File: src/rtl/timer_counter.sv
// Count stage of the 16-bit timer: synchronizes the divided clock clk_in into pclk,
// turns its rising edges into a one-cycle tick and drives an up/down counter with wrap flags.
module timer_counter #(
    parameter int CNT_W       = 16,
    parameter int SYNC_STAGES = 2
) (
    input  logic             pclk,
    input  logic             preset_n,
    input  logic             clk_in,
    input  logic             tcr_en,
    input  logic             tcr_dir,
    input  logic             tcr_load,
    input  logic [CNT_W-1:0] tdr,
    input  logic             clr_ovf,
    input  logic             clr_udf,
    output logic [CNT_W-1:0] tcnt,
    output logic             tick,
    output logic             tsr_ovf,
    output logic             tsr_udf,
    output logic             ovf_irq,
    output logic             udf_irq
);

    localparam logic [CNT_W-1:0] CNT_ONE = CNT_W'(1);

    logic [SYNC_STAGES-1:0] sync_q;
    logic                   s_prev;
    logic                   s_last;
    logic                   cnt_step;
    logic                   ovf_evt;
    logic                   udf_evt;

    assign s_last = sync_q[SYNC_STAGES-1];

    // clk_in is only ever sampled as data; the edge detector runs entirely on pclk.
    // NOTE: every sequential block uses non-blocking assignments so all flops see pre-edge values.
    always_ff @(posedge pclk or negedge preset_n) begin
        if (!preset_n) begin
            sync_q <= '0;
            s_prev <= 1'b0;
            tick   <= 1'b0;
        end else begin
            sync_q <= {sync_q[SYNC_STAGES-2:0], clk_in};
            s_prev <= s_last;
            tick   <= s_last & ~s_prev;
        end
    end

    // A load always takes precedence, so a coincident tick is swallowed without side effects.
    assign cnt_step = tcr_en & tick & ~tcr_load;
    assign ovf_evt  = cnt_step & ~tcr_dir & (tcnt == '1);
    assign udf_evt  = cnt_step &  tcr_dir & (tcnt == '0);

    always_ff @(posedge pclk or negedge preset_n) begin
        if (!preset_n) begin
            tcnt <= '0;
        end else if (tcr_load) begin
            tcnt <= tdr;
        end else if (cnt_step) begin
            tcnt <= tcr_dir ? (tcnt - CNT_ONE) : (tcnt + CNT_ONE);
        end
    end

    // Set beats clear when both land on the same edge.
    always_ff @(posedge pclk or negedge preset_n) begin
        if (!preset_n) begin
            tsr_ovf <= 1'b0;
            tsr_udf <= 1'b0;
            ovf_irq <= 1'b0;
            udf_irq <= 1'b0;
        end else begin
            tsr_ovf <= ovf_evt | (tsr_ovf & ~clr_ovf);
            tsr_udf <= udf_evt | (tsr_udf & ~clr_udf);
            ovf_irq <= ovf_evt;
            udf_irq <= udf_evt;
        end
    end

endmodule

File: config.mk
export PLATFORM = ihp-sg13g2
export DESIGN_NAME = timer_counter
export DESIGN_NICKNAME = d
export VERILOG_FILES = /design/src/rtl/timer_counter.sv
export SDC_FILE = /design/constraint.sdc
export NUM_CORES = 1
export LEC_CHECK = 0
export CORE_UTILIZATION = 35
export CTS_CLUSTER_DIAMETER = 120
export DETAILED_ROUTE_END_ITERATION = 12
export DONT_BUFFER_PORTS = 1
export SYNTH_ARGS = -nofsm -noshare
export SYNTH_HDL_FRONTEND = slang
export SYNTH_SLANG_ARGS = --single-unit
File: constraint.sdc
create_clock -name pclk -period 3.2 [get_ports pclk]
set_input_delay 0.64 -clock pclk [delete_from_list [all_inputs] [get_ports pclk]]
set_output_delay 0.64 -clock pclk [all_outputs]
set_load 0.005 [all_outputs]
* Word-level counts from Yosys, hierarchy flattened
Cells that the tools add are included.
Storage, ports and cells: flip-flop bits (word level) 24, bits of input ports 24, output and inout port bits 21, logic and storage cells 32
Operators by class: add/subtract/negate cells 2, equality and inequality tests 1, multiplexer cells 3, bitwise logic cells 16, reductions and logical operators 2
Operators with widths (count):
- 16-bit 2-to-1 mux | 3
- 16-bit by 1-bit adder with 16-bit output, second input constant | 1
- 16-bit equality test, second input constant | 1
- 16-bit zero test | 1
- 16-bit by 1-bit subtractor with 16-bit output, second input constant | 1
- 1-bit AND | 9
- 1-bit inverter | 5
- 1-bit bitwise OR | 2
- 2-bit nonzero test | 1

* Logic depth before layout (Yosys ltp)
Gate-level depths: netlist of the first run.
depth after elaboration 5, depth in mapped cells 7, mapped depth without buffers 6

* Worst setup path after synthesis of the first run
No wires, ideal clock.
kind in2reg, start point in tcr_dir, end point reg tcnt[12], setup time 0.128 ns, arrival time 1.461 ns, required time 3.072 ns, path slack 1.611 ns, stages on the path 6, buffers on the path 0, path through nor2b_1 -> nand4_1 -> a221oi_1 -> mux2_1 -> xor2_1 -> o21ai_1
On the way: cells in the longest elaborated chain, start to end 3
Ends and longest elaborated chain:
- from (decl) | RTL line 11 | input logic tcr_dir,
- 16-bit 2-to-1 mux | RTL line 60 | tcnt <= tcr_dir ? (tcnt - CNT_ONE) : (tcnt + CNT_ONE);
- 16-bit 2-to-1 mux | RTL line 59 | end else if (cnt_step) begin
- 16-bit 2-to-1 mux | RTL line 57 | end else if (tcr_load) begin
- to (signal assigned) | RTL line 58 | tcnt <= tdr;
- to (signal assigned) | RTL line 60
- to (decl) | RTL line 16 | output logic [CNT_W-1:0] tcnt,
No other way between the ends. The select of a mux whose other input is x is not followed. A chain may end at the register's enable or synchronous reset.

* Worst setup path after layout of the first run
start point reg tcnt[3], end point reg tcnt[14]
On the way: cells in the longest elaborated chain, start to end 4, elaborated cells between the ends (all ways) 5, classes of those cells add/sub (2); mux (3)
Ends and longest elaborated chain (RTL line):
- 16-bit by 1-bit adder with 16-bit output / 16-bit by 1-bit subtractor with 16-bit output (equally long branches) | 60
- 16-bit 2-to-1 mux * | 60
- 16-bit 2-to-1 mux * | 59
- 16-bit 2-to-1 mux * | 57
Mark *: on every way between the ends. The rest lies on a longest branch, timed or not. The select of a mux whose other input is x is not followed.

==> results of run 1 <==
[final cells by class]
| cell class | instances | area (um^2) |
|---|---|---|
| inverter | 5 | 27.2 |
| clock buffer | 5 | 72.6 |
| sequential | 24 | 1180 |
| multi-input combinational | 136 | 1550 |
| fill | 519 | 5030 |
| timing repair buffer | 10 | 72.6 |
[flip-flops by register name (all words and copies together) (netlist names)]
signal	count
ovf_irq	1
s_prev	1
sync_q	2
tcnt	16
tick	1
tsr_ovf	1
tsr_udf	1
udf_irq	1
[placed cells by master, fill, tap and decap left out, types with 3 or more instances in the layout]
| master | netlist | layout |
|---|---|---|
| sg13g2_xor2_1 | 7 | 7 |
| sg13g2_mux2_1 | 11 | 11 |
| sg13g2_inv_1 | 5 | 5 |
| sg13g2_nand4_1 | 9 | 9 |
| sg13g2_nand2_1 | 14 | 14 |
| sg13g2_and2_1 | 4 | 4 |
| sg13g2_nor3_1 | 7 | 7 |
| sg13g2_nor4_2 | 3 | 3 |
| sg13g2_and3_1 | 7 | 7 |
| sg13g2_nor2_1 | 6 | 6 |
| sg13g2_nand3_1 | 5 | 5 |
| sg13g2_dfrbpq_1 | 24 | 24 |
| sg13g2_o21ai_1 | 17 | 17 |
| sg13g2_a21oi_1 | 4 | 4 |
| sg13g2_nor2b_1 | 5 | 5 |
| sg13g2_xnor2_1 | 11 | 11 |
| sg13g2_nand3b_1 | 6 | 6 |
| sg13g2_nand2b_1 | 7 | 7 |
| sg13g2_buf_1 | 2 | 10 |
| sg13g2_buf_4 | 2 | 5 |
[through the flow]
| stage | total power [uW] | setup slack [ns] | util | cell area (um^2) |
|---|---|---|---|---|
| 2_1_floorplan | 523 | 1.61 | - | 2940 |
| 3_3_place_gp | 526 | 1.54 | 0.356 | 2830 |
| 3_5_place_dp | 527 | 1.51 | 0.356 | 2830 |
| 4_1_cts | 649 | 1.67 | 0.365 | 2900 |
| 5_1_grt | 670 | 1.55 | 0.365 | 2900 |
| 6_report | 644 | 1.67 | 0.365 | 2900 |
[worst paths after layout]
check	from	cells after the start	to	slack, ns
worst max-delay path	tcnt[3]$_DFFE_PN0P_	7	tcnt[14]$_DFFE_PN0P_	1.67
worst min-delay path	sync_q[0]$_DFF_PN0_	0	sync_q[1]$_DFF_PN0_	0.20
worst max register to register	tcnt[3]$_DFFE_PN0P_	7	tcnt[14]$_DFFE_PN0P_	1.67
worst min register to register	sync_q[0]$_DFF_PN0_	0	sync_q[1]$_DFF_PN0_	0.20
max in group asynchronous	preset_n	0	tsr_ovf$_DFF_PN0_	2.63
min in group asynchronous	preset_n	0	tcnt[5]$_DFFE_PN0P_	0.54
[per-layer routing]
metal | vias up | track usage | routed length [um]
Metal1 | 659 | - | -
Metal2 | 572 | 0.120 | 2790
Metal3 | 36 | 0.0855 | 2800
Metal4 | 0 | 0 | 165
Metal5 | - | 0 | 0
[kinds of logic after synthesis]
group | count (synthesis) | share of synthesized area
muxes | 11 | 0.0678
and+or+nand+nor | 81 | 0.283
AOI/OAI and AO/OA | 26 | 0.0862
DFF | 24 | 0.399
buffers and inverters | 15 | 0.0746
xor gates and xnor gates | 18 | 0.0887
[where the power goes]
part	switching, uW	internal (uW)
Combinational	38.8	36.9
Clock	64.4	57.7
Sequential	20.3	426
[worst max-delay path: cells and delay by family, from the launching register on]
kind                   cells  cell delay, ns
AND/OR/NAND/NOR            2            0.53
flip-flops                 1            0.22
AO/OA/AOI/OAI              2            0.21
buffers and inverters      1            0.17
multiplexers               1            0.16
XOR/XNOR                   1            0.10
==> results by group, run 1 <==
Route
  – Per-cell routed wire length: 32.0 um
  – Remaining number of nets flagged by the antenna check after routing: 0
  – Detail-routed via count per cell: 7.04
  – Drt drc: 0
  – First-pass iteration count of the detailed router: 4
  – Vias: 1267
  – Detailed Route WL: 5.75 mm
  – Initial detailed-routing violation count: 89

STA
  – Timing-limited maximum frequency: 655 MHz
  – Post-route setup TNS: 0 ns
  – Number of max-fanout violations in the final report: 0
  – RSZ-0062 raised after global routing: no
  – Worst clock skew: 0.00635 ns
  – Max-slew violation total from the final report: 0
  – Number of hold violations in the final report: 0
  – Min Clock Period, post-route: 1.53 ns
  – Actual slew at the worst max-slew pin: 0.323 ns
  – Slew Limit Headroom: 0.871
  – Final worst path period share: 0.477
  – Setup-violating endpoint count in the final report: 0
  – Final-layout worst hold slack: 0.198 ns

Flow run
  – Reported max-cap violation count: 0

Logic synthesis
  – Number of instances in the synthesized netlist: 175
  – Synth top area share: 0.399
  – Flip-flop cell with the highest count after synthesis: sg13g2_dfrbpq_1
  – Unique cell type count in the Yosys netlist: 31
  – Synth area leader: sg13g2_dfrbpq_1
  – Yosys reg bits: 24
  – Area of the mapped netlist: 2940 um^2
  – Total of warnings raised by yosys: 1
  – Synthesized netlist net count: 199
  – Sequential fraction of the synthesis area: 0.399
  – Most repeated cell in the gate-level netlist after synthesis: sg13g2_dfrbpq_1
  – Main area contributors after synthesis: sg13g2_dfrbpq_1 40%, sg13g2_mux2_1 6.8%, sg13g2_xnor2_1 5.4%
  – Mapped Avg Cell Area: 16.8 um^2
  – List of most frequent post-synthesis cells: 24 x sg13g2_dfrbpq_1, 17 x sg13g2_o21ai_1, 14 x sg13g2_nand2_1

Global route
  – GRT Residual Overflow: 0
  – Pin count of the biggest net entering global routing: 28
  – Vias in the first global route: 1236
  – First-pass GRT wire length: 8.52 mm
  – Number of antenna violations at the first check in global routing: 0
  – GR Util All Layers: 0.0504

Die
  – Width of the die: 127 um
  – Total core area: 7930 um^2
  – Tap cell count: 0
  – Die Footprint: 16100 um^2
  – Placement Rows: 23
  – Number of top-level design ports: 45
  – Die Y: 127 um
  – Initial cell density of the core: 0.371

Clock network
  – CTS tree: done
  – TritonCTS Sinks: 24
  – Resize count post-CTS: 0
  – Reg clk slew, reported paths: 0.05 ns
  – Hold-fix buffers, CTS: 0
  – Source-to-sink clock delay at the later pin of the worst-skew pair: 0.19 ns
  – Maximum clock insertion buffer count: 2
  – Total clock buffers created by CTS: 5
  – Clk Tree Root Cell: sg13g2_buf_4
  – Post-CTS setup repair buffer count: 0
  – H-tree Lvls: 2

Outcome
  – Result of the run: finished, final reports clean

Pwr
  – Power density normalized to cell area: 222 nW/um^2
  – Lkg Pwr: 0.322 uW
  – Max rail drop VDD: 4.91 mV

Place
  – Routability cong.: 0.477
  – HPWL after detailed placement: 4.41 mm
  – Total of buffers placed on input and output ports: 0
  – Placed Instances: 175

Critical path
  – Worst Setup Path Type: reg2reg
  – Data arrival time of the worst path: 1.59 ns
  – Slowest cell on the critical path: sg13g2_nor3_2
  – CP Max Fanout: 7
  – Cell Chain, Critical Path: buf_1 > nand4_1 > nor3_2 > o21ai_1 > mux2_1 > xnor2_1 > o21ai_1
  – CP max stage delay: 0.27 ns
  – Cell type with the highest occurrence count on the critical path: sg13g2_o21ai_1
  – Kind of launch point of the worst setup path: register
  – Required @ worst endpoint: 3.27 ns
  – Endpoint kind of the worst setup timing path: register

Final layout
  – Synth-to-layout area growth: -1.60%
  – Antenna diodes: 0
  – Layout net count: 206
  – Share of cells above drive strength 1: 0.0556
  – Post-route non-filler standard cell count: 180

Min path
  – Class of the most critical hold timing path: reg2reg
(Power assumes the default switching activity.)
==> run 2, diff against run 1 <==
Clock period 3.2 ns to 1.35 ns, I/O delays scaled along.
==> results by group, run 2 (same netlist as run 1, synthesis figures left out) <==
Clock network
  – Total clock buffers created by CTS: 5 (unchanged)
  – TritonCTS Sinks: 24 (unchanged)
  – Source-to-sink clock delay at the later pin of the worst-skew pair: 0.19 ns (about the same)
  – Hold-fix buffers, CTS: 0 (unchanged)
  – CTS tree: done (unchanged)
  – H-tree Lvls: 2 (unchanged)
  – Reg clk slew, reported paths: 0.05 ns (about the same)
  – Maximum clock insertion buffer count: 2 (unchanged)
  – Clk Tree Root Cell: sg13g2_buf_4 (unchanged)

Critical path
  – Required @ worst endpoint: 1.43 ns (was 3.27 ns)
  – RR Startpoint: tcnt[4]$_DFFE_PN0P_ (was tcnt[3]$_DFFE_PN0P_)
  – Worst setup path start: tcnt[4]$_DFFE_PN0P_ (was tcnt[3]$_DFFE_PN0P_)
  – CP Max Fanout: 6 (was 7)
  – Worst Setup Path Type: reg2reg (unchanged)
  – Kind of launch point of the worst setup path: register (unchanged)
  – Data arrival time of the worst path: 1.37 ns (was 1.59 ns)
  – Endpoint kind of the worst setup timing path: register (unchanged)

Die
  – Die Footprint: 16100 um^2 (unchanged)
  – Tap cell count: 0 (unchanged)
  – Initial cell density of the core: 0.371 (unchanged)
  – Total core area: 7930 um^2 (unchanged)
  – Placement Rows: 23 (unchanged)
  – Width of the die: 127 um (unchanged)
  – Number of top-level design ports: 45 (unchanged)
  – Die Y: 127 um (unchanged)

Place
  – Total of buffers placed on input and output ports: 0 (unchanged)
  – HPWL after detailed placement: 4.69 mm (was 4.41 mm)
  – Routability cong.: 0.481 (was 0.477)
  – Placed Instances: 193 (was 175)
  – Cell area reported after detailed placement: 2960 um^2 (was 2830 um^2)

Route
  – Initial detailed-routing violation count: 43 (was 89)
  – Detailed Route WL: 5.94 mm (was 5.75 mm)
  – Drt drc: 0 (unchanged)
  – Detail-routed via count per cell: 6.54 (was 7.04)
  – Remaining number of nets flagged by the antenna check after routing: 0 (unchanged)
  – First-pass iteration count of the detailed router: 4 (unchanged)
  – Per-cell routed wire length: 29.4 um (was 32.0 um)
  – Vias: 1322 (was 1267)

Global route
  – Number of antenna violations at the first check in global routing: 0 (unchanged)
  – Vias in the first global route: 1360 (was 1236)
  – GR Util All Layers: 0.0534 (was 0.0504)
  – Pin count of the biggest net entering global routing: 28 (unchanged)
  – GRT Residual Overflow: 0 (unchanged)
  – First-pass GRT wire length: 9.19 mm (was 8.52 mm)

Min path
  – Class of the most critical hold timing path: in2reg (was reg2reg)
  – Beginning of the worst hold path: clk_in (was sync_q[0]$_DFF_PN0_)

Final layout
  – Post-route non-filler standard cell count: 202 (was 180)
  – Register with the most flip-flops: tcnt (unchanged)
  – Share of cells above drive strength 1: 0.109 (was 0.0556)
  – Number of inserted filler cells in the final layout: 519 (unchanged)
  – Synth-to-layout area growth: 4.99% (was -1.60%)
  – Registers with the most flip-flops: tcnt x16, sync_q x2 (unchanged)
  – Area of all placed cells without fillers: 3090 um^2 (was 2900 um^2)
  – Antenna diodes: 0 (unchanged)
  – Layout net count: 228 (was 206)
  – Top library cells by usage in the layout, fill and taps aside: 28 x sg13g2_buf_1, 21 x sg13g2_dfrbpq_1, 17 x sg13g2_o21ai_1 (was 24 x sg13g2_dfrbpq_1, 17 x sg13g2_o21ai_1, 14 x sg13g2_nand2_1)
  – Leading cell type in the layout, fill and taps excluded: sg13g2_buf_1 (was sg13g2_dfrbpq_1)
  – Flip-flop count of the largest register, all copies and words added: 16 (unchanged)

Pwr
  – Power density normalized to cell area: 502 nW/um^2 (was 222 nW/um^2)
  – Lkg Pwr: 0.310 uW (was 0.322 uW)
  – Max rail drop VDD: 6.74 mV (was 4.91 mV)

Outcome
  – Result of the run: finished, final reports clean (unchanged)

STA
  – Timing-limited maximum frequency: 776 MHz (was 655 MHz)
  – Max-slew violation total from the final report: 0 (unchanged)
  – Slew Limit Headroom: 0.912 (was 0.871)
  – Number of hold violations in the final report: 0 (unchanged)
  – RSZ-0062 raised after global routing: yes (was no)
  – Number of max-fanout violations in the final report: 0 (unchanged)
  – Min Clock Period, post-route: 1.29 ns (was 1.53 ns)
  – Worst clock skew: 0.00396 ns (was 0.00635 ns)
  – Actual slew at the worst max-slew pin: 0.220 ns (was 0.323 ns)
  – Setup-violating endpoint count in the final report: 0 (unchanged)
  – Final worst path period share: 0.955 (was 0.477)

Flow run
  – Reported max-cap violation count: 0 (unchanged)
## run 2: layer usage
| metal | vias up | track usage | routed length, um |
|---|---|---|---|
| Metal3 | 25 | 0.0922 | 2830 |
| Metal4 | 2 | 0 | 90 |
| Metal1 | 705 | - | - |
| Metal5 | - | 0 | 6 |
| Metal2 | 590 | 0.125 | 3020 |
## run 2: worst max-delay path, cell delays in order, from the launching register on
cell and delay [ns]:
sg13g2_dfrbpq_2 0.21, sg13g2_or4_1 0.21, sg13g2_a221oi_1 0.17, sg13g2_buf_2 0.14, sg13g2_and3_1 0.13, sg13g2_o21ai_1 0.09
sg13g2_xnor2_1 0.12, sg13g2_mux2_1 0.11
## run 2: final timing paths
kind / endpoint / slack, ns / depth (start not counted)
worst min-delay path: sync_q[0]$_DFF_PN0_ / 0.10 / 0
max in group asynchronous: tsr_ovf$_DFF_PN0_ / 1.15 / 0
worst max-delay path: tcnt[9]$_DFFE_PN0P_ / 0.06 / 7
worst max register to register: tcnt[9]$_DFFE_PN0P_ / 0.06 / 7
worst min register to register: sync_q[1]$_DFF_PN0_ / 0.20 / 0
min in group asynchronous: sync_q[0]$_DFF_PN0_ / 0.17 / 0
## run 2: cell type report
class	instances	area (um^2)	share of cell area
multi-input combinational	136	1570	0.508
sequential	24	1180	0.382
clock buffer	5	72.6	0.0235
inverter	5	27.2	0.00880
timing repair buffer	32	240	0.0775
## run 2: report_power, final
group	internal [uW]	switching (uW)
Sequential	1010	39.0
Clock	137	149
Combinational	106	110
## run 2: repair_timing
item / in CTS / in global routing
pin swaps: 1 / 5
setup buffers: 0 / 4
resized for setup: 0 / 8
setup endpoints to repair: 1 / 11
## run 2: stage by stage
stage	hold WS, ns	total power [uW]	worst slack [ns]	util	setup TNS, ns
6_report	0.102	1550	0.0611	0.390	0
5_1_grt	0.0815	1620	-0.0256	0.390	-0.0301
4_1_cts	0.0942	1560	0.00336	0.382	0
3_5_place_dp	0.187	1270	0.00473	0.373	0
3_3_place_gp	0.185	1270	0.0246	0.373	0
2_1_floorplan	0.184	1240	0.0978	-	0
